$ cat src/rtl/microcode_sequencer_pkg.sv
// Shared opcode, field-position and state definitions for the microcode sequencer.
// Also provides the branch-condition evaluation used at decode time.
package microcode_sequencer_pkg;

  localparam int UC_WORD_W   = 8;
  localparam int UC_CTRL_W   = 6;
  localparam int UC_OP_MSB   = 7;
  localparam int UC_OP_LSB   = 6;
  localparam int UC_COND_MSB = 5;
  localparam int UC_COND_LSB = 4;
  localparam int UC_INV_BIT  = 3;
  localparam int UC_T8_BIT   = 0;

  localparam logic [1:0] UC_OP_CTRL   = 2'b00;
  localparam logic [1:0] UC_OP_BRANCH = 2'b01;
  localparam logic [1:0] UC_OP_JUMP   = 2'b10;
  localparam logic [1:0] UC_OP_HALT   = 2'b11;

  typedef enum logic [2:0] {
    ST_IDLE     = 3'd0,
    ST_FETCH    = 3'd1,
    ST_DECODE   = 3'd2,
    ST_FETCH_T  = 3'd3,
    ST_DECODE_T = 3'd4
  } uc_state_e;

  // JUMP is a BRANCH that is always taken; BRANCH selects one flag and may invert it.
  function automatic logic uc_branch_taken(input logic [UC_WORD_W-1:0] word,
                                           input logic [3:0]           cond);
    logic taken;
    if (word[UC_OP_MSB:UC_OP_LSB] == UC_OP_JUMP) begin
      taken = 1'b1;
    end else begin
      taken = cond[word[UC_COND_MSB:UC_COND_LSB]] ^ word[UC_INV_BIT];
    end
    return taken;
  endfunction

endpackage

$ cat src/rtl/microcode_sequencer.sv
// Microcode sequencer: fetches words from a 1-cycle-latency store, decodes CTRL/BRANCH/JUMP/HALT
// and emits registered control fields. The address register doubles as the program counter.
module microcode_sequencer
  import microcode_sequencer_pkg::*;
#(
  parameter int                    ADDR_WIDTH = 9,
  parameter int                    DATA_WIDTH = 8,
  parameter logic [ADDR_WIDTH-1:0] START_ADDR = {ADDR_WIDTH{1'b0}}
) (
  input  logic                  clock_in,
  input  logic                  reset_n_in,
  input  logic                  enable_in,
  input  logic                  start_in,
  input  logic [3:0]            cond_in,
  output logic [ADDR_WIDTH-1:0] uc_addr_out,
  input  logic [DATA_WIDTH-1:0] uc_data_in,
  output logic [DATA_WIDTH-3:0] ctrl_out,
  output logic                  ctrl_strobe_out,
  output logic                  busy_out,
  output logic                  done_out
);

  localparam logic [ADDR_WIDTH-1:0] ADDR_ONE = {{(ADDR_WIDTH-1){1'b0}}, 1'b1};

  uc_state_e               state_q, state_d;
  logic [ADDR_WIDTH-1:0]   addr_q, addr_d;
  logic [DATA_WIDTH-3:0]   ctrl_q, ctrl_d;
  logic                    strobe_q, strobe_d;
  logic                    done_q, done_d;
  logic                    busy_q, busy_d;
  logic                    taken_q, taken_d;
  logic                    t8_q, t8_d;
  logic [1:0]              opcode_s;
  logic [ADDR_WIDTH-1:0]   target_s;

  assign opcode_s = uc_data_in[UC_OP_MSB:UC_OP_LSB];
  assign target_s = ADDR_WIDTH'({t8_q, uc_data_in});

  // State register
  always_ff @(posedge clock_in or negedge reset_n_in) begin
    if (!reset_n_in) begin
      state_q <= ST_IDLE;
    end else begin
      state_q <= state_d;
    end
  end

  // Next-state logic; a low enable_in holds the current state
  always_comb begin
    state_d = state_q;
    if (enable_in) begin
      case (state_q)
        ST_IDLE: begin
          if (start_in) state_d = ST_FETCH;
          else          state_d = ST_IDLE;
        end
        ST_FETCH:    state_d = ST_DECODE;
        ST_DECODE: begin
          case (opcode_s)
            UC_OP_CTRL:               state_d = ST_FETCH;
            UC_OP_BRANCH, UC_OP_JUMP: state_d = ST_FETCH_T;
            UC_OP_HALT:               state_d = ST_IDLE;
            default:                  state_d = ST_IDLE;
          endcase
        end
        ST_FETCH_T:  state_d = ST_DECODE_T;
        ST_DECODE_T: state_d = ST_FETCH;
        default:     state_d = ST_IDLE;
      endcase
    end else begin
      state_d = state_q;
    end
  end

  // Output/datapath next values; pulses default low so a frozen cycle drops them
  always_comb begin
    addr_d   = addr_q;
    ctrl_d   = ctrl_q;
    taken_d  = taken_q;
    t8_d     = t8_q;
    strobe_d = 1'b0;
    done_d   = 1'b0;
    busy_d   = (state_d != ST_IDLE);
    if (enable_in) begin
      case (state_q)
        ST_IDLE: begin
          if (start_in) addr_d = START_ADDR;
          else          addr_d = addr_q;
        end
        ST_DECODE: begin
          case (opcode_s)
            UC_OP_CTRL: begin
              ctrl_d   = uc_data_in[UC_CTRL_W-1:0];
              strobe_d = 1'b1;
              addr_d   = addr_q + ADDR_ONE;
            end
            UC_OP_BRANCH, UC_OP_JUMP: begin
              taken_d = uc_branch_taken(uc_data_in, cond_in);
              t8_d    = uc_data_in[UC_T8_BIT];
              addr_d  = addr_q + ADDR_ONE;
            end
            UC_OP_HALT: done_d = 1'b1;
            default:    done_d = 1'b0;
          endcase
        end
        // Current uc_data_in is the target byte that follows the BRANCH/JUMP opcode
        ST_DECODE_T: begin
          if (taken_q) addr_d = target_s;
          else         addr_d = addr_q + ADDR_ONE;
        end
        default: addr_d = addr_q;
      endcase
    end else begin
      addr_d = addr_q;
    end
  end

  // Datapath and output registers
  always_ff @(posedge clock_in or negedge reset_n_in) begin
    if (!reset_n_in) begin
      addr_q   <= START_ADDR;
      ctrl_q   <= {(DATA_WIDTH-2){1'b0}};
      strobe_q <= 1'b0;
      done_q   <= 1'b0;
      busy_q   <= 1'b0;
      taken_q  <= 1'b0;
      t8_q     <= 1'b0;
    end else begin
      addr_q   <= addr_d;
      ctrl_q   <= ctrl_d;
      strobe_q <= strobe_d;
      done_q   <= done_d;
      busy_q   <= busy_d;
      taken_q  <= taken_d;
      t8_q     <= t8_d;
    end
  end

  assign uc_addr_out     = addr_q;
  assign ctrl_out        = ctrl_q;
  assign ctrl_strobe_out = strobe_q;
  assign busy_out        = busy_q;
  assign done_out        = done_q;

endmodule
$ cat config.mk
export PLATFORM = asap7
export DESIGN_NAME = microcode_sequencer
export DESIGN_NICKNAME = d
export VERILOG_FILES = /design/src/rtl/microcode_sequencer_pkg.sv /design/src/rtl/microcode_sequencer.sv
export SDC_FILE = /design/constraint.sdc
export NUM_CORES = 1
export LEC_CHECK = 0
export ABC_CLOCK_PERIOD_IN_PS = 340
export BUFFER_PORTS_ARGS = -buffer_cell BUFx2_ASAP7_75t_R
export CAP_MARGIN = 25
export CELL_PAD_IN_SITES_DETAIL_PLACEMENT = 1
export CELL_PAD_IN_SITES_GLOBAL_PLACEMENT = 1
export CORE_MARGIN = 1
export CORE_UTILIZATION = 40
export CORNER = TC
export CTS_CLUSTER_DIAMETER = 20
export DETAILED_ROUTE_END_ITERATION = 12
export GPL_TIMING_DRIVEN = 0
export PLACE_DENSITY_LB_ADDON = 0.2
export SETUP_SLACK_MARGIN = 5.0
export SYNTH_ARGS = -nofsm -noshare
export SYNTH_HDL_FRONTEND = slang
export SYNTH_SLANG_ARGS = --single-unit
$ cat constraint.sdc
# times in ps, capacitances in fF
create_clock -name clock_in -period 340 [get_ports clock_in]
set_clock_uncertainty 5 [all_clocks]
set_input_delay 0 -clock clock_in [delete_from_list [all_inputs] [get_ports clock_in]]
set_output_delay 0 -clock clock_in [all_outputs]
set_load 2 [all_outputs]
==> flow_summary.json, run 1 <==
{
  "whs_ps": 0.468,
  "cp-start-kind": "flip-flop",
  "cts_buffer_depth": 2,
  "rrSetupSlack_ps": 35,
  "dp_hpwl_um": 330,
  "post_cts_resized": 0,
  "cp_slowest_cell": "DFFASRHQNx1",
  "n_fill_cell": 377,
  "synth_cells": 148,
  "tightest_slew_ps": 105,
  "critPathLaunch": "uc_addr_out[0]",
  "r2r_start": "uc_addr_out[0]",
  "grt_max_degree": 24,
  "io_pins": 34,
  "setup_slack_ps": 35.2,
  "fin_crit_ps": 305,
  "period_share": 0.896,
  "gp_congestion": 0.499,
  "worst-path-max-fanout": 7,
  "synth_cell_types": 27,
  "mostFrequentLayoutCell": "BUFx2",
  "fmax_mhz": 3280,
  "vias": 1718,
  "start_util": 0.415,
  "dp.cells": 253,
  "peakVddDrop_mv": 2.08,
  "dp_slack_ps": 42.3,
  "ys_ff_latch": 23,
  "wire_per_inst_um": 1.71,
  "syn2layout_area_growth_pct": 36.2,
  "finalSetupViolations": 0,
  "crit_arrival_ps": 347,
  "numClockSinks": 23,
  "final_cells": 283,
  "cts_tree": "built",
  "critPathKind": "flip-flop to flip-flop",
  "grt_overflow_total": 0,
  "drc": 0,
  "wl_m2_um": 187,
  "final_cell_mix": "BUFx2 (67), INVx1 (32), DFFASRHQNx1 (23), TIEHIx1 (23), AO21x1 (18)",
  "first_pass_iters": 2,
  "postRouteAntennaNets": 0,
  "netlist_area_um2": 19.3,
  "crit_required_ps": 382,
  "vias_per_cell": 6.07,
  "nets": 250,
  "p_total_w": 0.000324,
  "drive_gt1_frac": 0.395,
  "diodes": 0,
  "cts_setup_buffers": 0,
  "report.final.slew_viol_count": 0,
  "die_h_um": 8.95,
  "grt_use_total": 0.0788,
  "row_count": 25,
  "avgSynthCellArea_um2": 0.131,
  "slowest_delay_ps": 88,
  "end_kind": "flip-flop",
  "cp_top_family": "simple AND/OR/NAND/NOR gates",
  "cts_root_buf": "BUFx2",
  "finalHoldViolCount": 0,
  "yosysWarnings": 1,
  "numCtsBuffers": 3,
  "grt_pass1_wl_um": 788,
  "core-area_um2": 46.7,
  "regArea_um2": 8.72,
  "io_buffers": 33,
  "max_slew_margin": 0.671,
  "power_leakage_nw": 17.9,
  "routed_wl_um": 483,
  "cp.depth": 5,
  "route.m3.wl_um": 240,
  "rsz0062_at_grt": "no",
  "multi_input_area_um2": 8.75,
  "htreeDepth": 1,
  "cp_num_buf_inv": 0,
  "cts.clk_slew.worst_paths_ps": 40,
  "clock_latency_ps": 49,
  "dr_wl_m4_um": 39,
  "path_cells": "OR4x2 -> OR4x1 -> OR2x2 -> AO221x1 -> OA211x2",
  "finalSetupTns_ps": 0,
  "drv_cap": 0,
  "die_area_um2": 80.2,
  "r2r_cells": 5,
  "drtIter0Drc": 58,
  "power.density_nw_per_um2": 12300,
  "synth-seq-area-share": 0.451,
  "hp-class": "input port to async pin",
  "grt_pass1_vias": 1655,
  "die_w_um": 8.95,
  "outcome": "complete, no violations"
}
==> final cells by class <==
| type | instances | area share |
|---|---|---|
| plain buffers | 5 | 0.0144 |
| clock buffers | 4 | 0.0111 |
| inverters | 33 | 0.0553 |
| multi-input cells | 86 | 0.332 |
| flip-flops and latches | 23 | 0.331 |
| well taps | 50 | 0.0553 |
| tie cells | 23 | 0.0382 |
| repair buffers | 59 | 0.163 |
==> registers in the layout, indices dropped and copies added (netlist names) <==
name and flops:
t8_q 1, ctrl_strobe_out 1, ctrl_out 6, done_out 1, busy_out 1, taken_q 1, uc_addr_out 9, state_q 3
==> report_power, final <==
group	internal [W]	switching, W
combinational	0.0000848	0.0000831
sequential	0.0000991	0.0000203
clock	0.0000121	0.0000248
total	0.000196	0.000128
==> layer usage <==
layer	up-vias	GRT usage
M1	654	-
M2	947	0.178
M3	95	0.161
M4	20	0.0210
M5	2	0.0225
M6	0	0
M7	-	0
==> worst paths after layout <==
check                                 end
max                        uc_addr_out[7]
min in group clock_in      uc_addr_out[3]
max in group asynchronous  uc_addr_out[3]
max reg2reg                uc_addr_out[7]
min                            state_q[2]
min reg2reg                   ctrl_out[5]
==> kinds of logic (layout without fill, tap and decap cells) <==
family | after synthesis | count (layout) | share of synthesized area
compound gates | 46 | 46 | 0.257
xor+xnor | 1 | 1 | 0.00829
buf+inv | 38 | 101 | 0.0950
flops | 23 | 23 | 0.451
other cells | 1 | 23 | 0.00226
simple gates | 39 | 39 | 0.187
==> worst min-delay path, delay by kind of cell <==
family | cells | cell delay (ps)
buffers and inverters | 4 | 95
==> cell usage after synthesis <==
cell,n,area (µm²)
BUFx2,4,0.292
BUFx3,1,0.0875
AND4x1,3,0.306
NOR2x1,6,0.525
INVx2,1,0.0583
AOI21x1,1,0.117
DFFASRHQNx1,23,8.72
AO221x2,1,0.160
TIEHIx1,1,0.0437
OA21x2,5,0.510
AND4x2,1,0.117
AO21x1,18,1.57
AND3x1,3,0.262
INVx1,32,1.40
OR4x2,1,0.117
XOR2x2,1,0.160
NOR3x1,1,0.160
OR3x1,8,0.700
OA211x2,4,0.467
AO221x1,2,0.292
OR2x2,4,0.350
AND2x2,6,0.525
AO32x1,7,0.816
OAI21x1,1,0.117
OR4x1,2,0.204
NAND2x1,4,0.350
AO22x1,7,0.919
==> metrics by stage <==
step,util,instance area [µm²]
6_report,0.565,26.4
5_1_grt,0.565,26.4
2_1_floorplan,-,20.3
4_1_cts,0.565,26.4
3_3_place_gp,0.518,24.2
3_5_place_dp,0.518,24.2
==> repair_timing <==
item / 4_1_cts / 5_1_grt
hold endpoints to repair: 44 / 0
hold buffers: 26 / 0
setup endpoints to repair: 0 / 0
Note: power is estimated with default switching activity, not from simulation.
==> inputs of run 2 (changes only) <==
- CORE_ASPECT_RATIO: default -> 1.2
- HOLD_SLACK_MARGIN: default -> 6.0
==> run 2 against run 1 <==
Cell area rose by 0.44%. Setup slack improved by 0.29 ps. Combinational power barely moved. Global-route usage fell by 0.13 points. Non-clock buffer count did not move. Maximum frequency barely moved. Sequential power barely moved. Flip-flop and latch count did not move. Register-to-register slack barely moved. Critical endpoint unchanged.
==> flow_summary.json, run 2 (same netlist as run 1, synthesis figures left out) <==
{
  "outcome": "complete, no violations",
  "post_cts_resized": 0,
  "hold_buffers": 26,
  "wire_per_inst_um": 1.65,
  "die_w_um": 8.35,
  "vias_per_cell": 5.90,
  "io_pins": 34,
  "wl_m2_um": 183,
  "io_buffers": 33,
  "gp_congestion": 0.521,
  "clock_latency_ps": 48,
  "cts_setup_buffers": 0,
  "rrSetupSlack_ps": 36,
  "crit_required_ps": 380,
  "peakVddDrop_mv": 2.38,
  "syn2layout_area_growth_pct": 36.8,
  "grt_overflow_total": 0,
  "routed_wl_um": 473,
  "largest_register_ffs": 9,
  "p_total_w": 0.000324,
  "nets": 250,
  "dp_hpwl_um": 335,
  "path_cells": "OR4x2 -> OR4x1 -> OR2x2 -> AO221x1 -> OA211x2",
  "drv_cap": 0,
  "fmax_mhz": 3280,
  "vias": 1693,
  "core-area_um2": 46.1,
  "slowest_delay_ps": 88,
  "grt_use_total": 0.0774,
  "cts_buffer_depth": 2,
  "crit_arrival_ps": 344,
  "first_pass_iters": 2,
  "hp-class": "input port to flip-flop",
  "cts.clk_slew.worst_paths_ps": 37,
  "die_area_um2": 80.3,
  "cts_root_buf": "BUFx2",
  "numClockSinks": 23,
  "finalSetupViolations": 0,
  "max_slew_margin": 0.671,
  "end_kind": "flip-flop",
  "tightest_slew_ps": 105,
  "dpl_cell_area_um2": 24.3,
  "cp_slowest_cell": "DFFASRHQNx1",
  "critPathKind": "flip-flop to flip-flop",
  "cp_top_family": "simple AND/OR/NAND/NOR gates",
  "report.final.slew_viol_count": 0,
  "cp-start-kind": "flip-flop",
  "htreeDepth": 1,
  "dr_wl_m4_um": 40,
  "diodes": 0,
  "power.density_nw_per_um2": 12200,
  "rsz0062_at_grt": "no",
  "grt_max_degree": 24,
  "route.m3.wl_um": 237,
  "drive_gt1_frac": 0.395,
  "final_cell_mix": "BUFx2 (67), INVx1 (32), DFFASRHQNx1 (23), TIEHIx1 (23), AO21x1 (18)",
  "mostFrequentLayoutCell": "BUFx2",
  "grt_pass1_vias": 1702,
  "numCtsBuffers": 3,
  "drc": 0,
  "period_share": 0.896,
  "drtIter0Drc": 37,
  "finalSetupTns_ps": 0,
  "fin_area_um2": 26.5,
  "die_h_um": 9.62,
  "start_util": 0.420,
  "postRouteAntennaNets": 0,
  "worst-path-max-fanout": 7,
  "finalHoldViolCount": 0,
  "row_count": 27,
  "power_leakage_nw": 17.9,
  "cp_num_buf_inv": 0,
  "fin_crit_ps": 304,
  "grt_pass1_wl_um": 783,
  "cts_tree": "built"
}
run 2: cell counts in the layout (fill, tap and decap cells not counted):
No cell type changed its count.
run 2: final timing paths:
kind	from	depth (start not counted)	end
worst max register to register	uc_addr_out[0]	5	uc_addr_out[7]
min in group asynchronous	reset_n_in	5	state_q[1]
worst max-delay path	uc_addr_out[0]	5	uc_addr_out[7]
max in group asynchronous	reset_n_in	5	uc_addr_out[4]
worst min-delay path	uc_data_in[6]	5	done_out
worst min register to register	ctrl_out[5]	2	ctrl_out[5]
run 2: where the power goes:
group | switching (W) | internal [W]
registers | 0.0000208 | 0.0000992
logic | 0.0000837 | 0.0000849
clock network | 0.0000231 | 0.0000121
total | 0.000128 | 0.000196
run 2: per-stage QoR:
step | utilization | hold WS (ps) | setup slack [ps] | cells
global placement | 0.527 | 14.3 | 44.3 | 257
floorplan | - | -26.2 | 55.4 | 170
global route | 0.575 | 6.87 | 28.4 | 287
CTS | 0.575 | 6.54 | 35.9 | 287
finish | 0.575 | 7.77 | 35.5 | 287
detailed placement | 0.527 | 14.4 | 42.6 | 257
run 2: worst reg2reg max path: cells and delay by family, from the launching register on:
| family | cells | stage delay, ps |
|---|---|---|
| flops | 1 | 88 |
| simple gates | 3 | 146 |
| compound gates | 2 | 64 |
run 2: cell type report:
| cell class | instances | area [µm²] |
|---|---|---|
| fillers | 374 | 19.6 |
| plain buffers | 5 | 0.379 |
| tie cells | 23 | 1.01 |
| repair buffers | 59 | 4.30 |
| inverters | 33 | 1.46 |
| well taps | 54 | 1.57 |
| clock buffers | 4 | 0.292 |
| flip-flops and latches | 23 | 8.72 |
| multi-input cells | 86 | 8.75 |
run 2: metal layers:
| metal | GRT usage | share of wire |
|---|---|---|
| M6 | 0 | 0 |
| M7 | 0 | 0 |
| M2 | 0.170 | 0.39 |
| M5 | 0.0204 | 0.025 |
| M4 | 0.0211 | 0.085 |
| M3 | 0.163 | 0.50 |
==> inputs of run 3 (changes only) <==
- GPL_TIMING_DRIVEN: 0 -> default
- PLACE_DENSITY: default -> 0.78
- PLACE_DENSITY_LB_ADDON: 0.2 -> default
==> run 3 against run 2 <==
Hold slack worse by 0.10 ps. Register-to-register slack improved by 7 ps. Core utilization decreased by 0.47 points. Critical path depth is 1 higher. Setup slack improved by 7.4 ps. Via count decreased by 1.1%. Die area stayed put. Global-route usage is 0.11 points higher. Cell area decreased by 0.83%. Critical path type unchanged. Critical endpoint is now ctrl_out[3].
==> flow_summary.json, run 3 (same netlist as run 1, synthesis figures left out) <==
{
  "outcome": "complete, no violations",
  "start_util": 0.420,
  "crit_arrival_ps": 326,
  "slowest_delay_ps": 75,
  "setup_slack_ps": 42.9,
  "fmax_mhz": 3370,
  "dp_slack_ps": 49.8,
  "cp-start-kind": "flip-flop",
  "diodes": 0,
  "clock_latency_ps": 49,
  "crit_required_ps": 369,
  "peakVddDrop_mv": 2.29,
  "holdPathStages": 4,
  "utilization": 0.570,
  "cts.clk_slew.worst_paths_ps": 39,
  "critPathKind": "flip-flop to flip-flop",
  "drtIter0Drc": 25,
  "end_kind": "flip-flop",
  "wire_per_inst_um": 1.68,
  "routed_wl_um": 476,
  "period_share": 0.874,
  "power.density_nw_per_um2": 12200,
  "r2r_end": "ctrl_out[3]",
  "die_h_um": 9.62,
  "vias_per_cell": 5.90,
  "min_to": "uc_addr_out[6]",
  "path_cells": "INVx1 -> OR3x1 -> OR3x1 -> INVx2 -> AO21x1 -> BUFx2",
  "drc": 0,
  "cts_setup_buffers": 0,
  "grt_pass1_wl_um": 799,
  "whs_ps": 7.67,
  "cts_root_buf": "BUFx2",
  "core-area_um2": 46.1,
  "r2r_start": "state_q[2]",
  "worst-path-max-fanout": 8,
  "rrSetupSlack_ps": 43,
  "hp-class": "input port to flip-flop",
  "cp_slowest_cell": "DFFASRHQNx1",
  "row_count": 27,
  "final_cell_mix": "BUFx2 (64), INVx1 (32), DFFASRHQNx1 (23), TIEHIx1 (23), AO21x1 (18)",
  "cts_tree": "built",
  "cp_num_buf_inv": 3,
  "report.final.slew_viol_count": 0,
  "power_leakage_nw": 17.6,
  "die_w_um": 8.35,
  "postRouteAntennaNets": 0,
  "gp_congestion": 0.520,
  "drive_gt1_frac": 0.387,
  "finalSetupViolations": 0,
  "syn2layout_area_growth_pct": 35.7,
  "tightest_slew_ps": 106,
  "finalHoldViolCount": 0,
  "vias": 1675,
  "min-delay-start": "uc_data_in[6]",
  "rsz0062_at_grt": "no",
  "htreeDepth": 1,
  "io_pins": 34,
  "grt_use_total": 0.0785,
  "numCtsBuffers": 3,
  "finalSetupTns_ps": 0,
  "first_pass_iters": 3,
  "r2r_cells": 6,
  "die_area_um2": 80.3,
  "io_buffers": 33,
  "max_slew_margin": 0.670,
  "fin_crit_ps": 297,
  "post_cts_resized": 0,
  "mostFrequentLayoutCell": "BUFx2",
  "nets": 247,
  "largest_register_ffs": 9,
  "cts_buffer_depth": 2,
  "dp_hpwl_um": 330,
  "numClockSinks": 23,
  "drv_cap": 0,
  "cp_top_family": "simple AND/OR/NAND/NOR gates",
  "grt_max_degree": 24,
  "crit_top_cell": "OR3x1",
  "grt_overflow_total": 0,
  "grt_pass1_vias": 1722
}
==> run 3: worst reg2reg max path, stage delays in order (launching register included) <==
cell	delay, ps
DFFASRHQNx1	75
INVx1	35
OR3x1	46
OR3x1	54
INVx2	27
AO21x1	23
BUFx2	18
==> run 3: report_power, final <==
| part | internal, W | switching (W) | leakage [nW] | total [W] |
|---|---|---|---|---|
| logic | 0.0000833 | 0.0000819 | 13.7 | 0.000165 |
| registers | 0.0000992 | 0.0000211 | 3.60 | 0.000120 |
| clock network | 0.0000120 | 0.0000237 | 0.273 | 0.0000357 |
==> run 3: worst max-delay path by stage <==
stage	slack [ps]	startpoint	end	cells after the start
2_1_floorplan	55	uc_addr_out[0]	uc_addr_out[7]	5
3_3_place_gp	55	uc_addr_out[1]	uc_addr_out[7]	5
3_5_place_dp	50	uc_addr_out[1]	uc_addr_out[7]	5
4_1_cts	45	state_q[0]	ctrl_out[1]	6
5_1_grt	33	state_q[2]	ctrl_out[3]	6
6_report	43	state_q[2]	ctrl_out[3]	6
==> run 3: what timing repair did <==
action                     in CTS  in global routing
hold endpoints to repair       45                  0
setup endpoints to repair       0                  0
hold buffers                   27                  0
==> run 3: routing by layer <==
metal / vias up / share of wire / wire length [µm] / track usage
M1: 648 / - / - / -
M4: 16 / 0.095 / 45 / 0.0201
M2: 921 / 0.36 / 172 / 0.163
M3: 90 / 0.52 / 246 / 0.173
M6: 0 / 0 / 0 / 0
M7: - / 0 / 0 / 0
M5: 0 / 0.025 / 12 / 0.0221
==> run 3: final cells by class <==
cell class                 instances  area (µm²)
clock buffer                       4       0.292
fill                             381        19.8
inverter                          33        1.46
sequential                        23        8.72
multi-input combinational         86        8.75
timing repair buffer              61        4.46
tap                               54        1.57
tie                               23        1.01
==> run 3: through the flow <==
stage	area [µm²]	cells	power (W)
2_1_floorplan	20.3	170	0.000238
3_3_place_gp	24.0	253	0.000271
3_5_place_dp	24.0	253	0.000275
4_1_cts	26.3	284	0.000322
5_1_grt	26.3	284	0.000335
6_report	26.3	284	0.000321
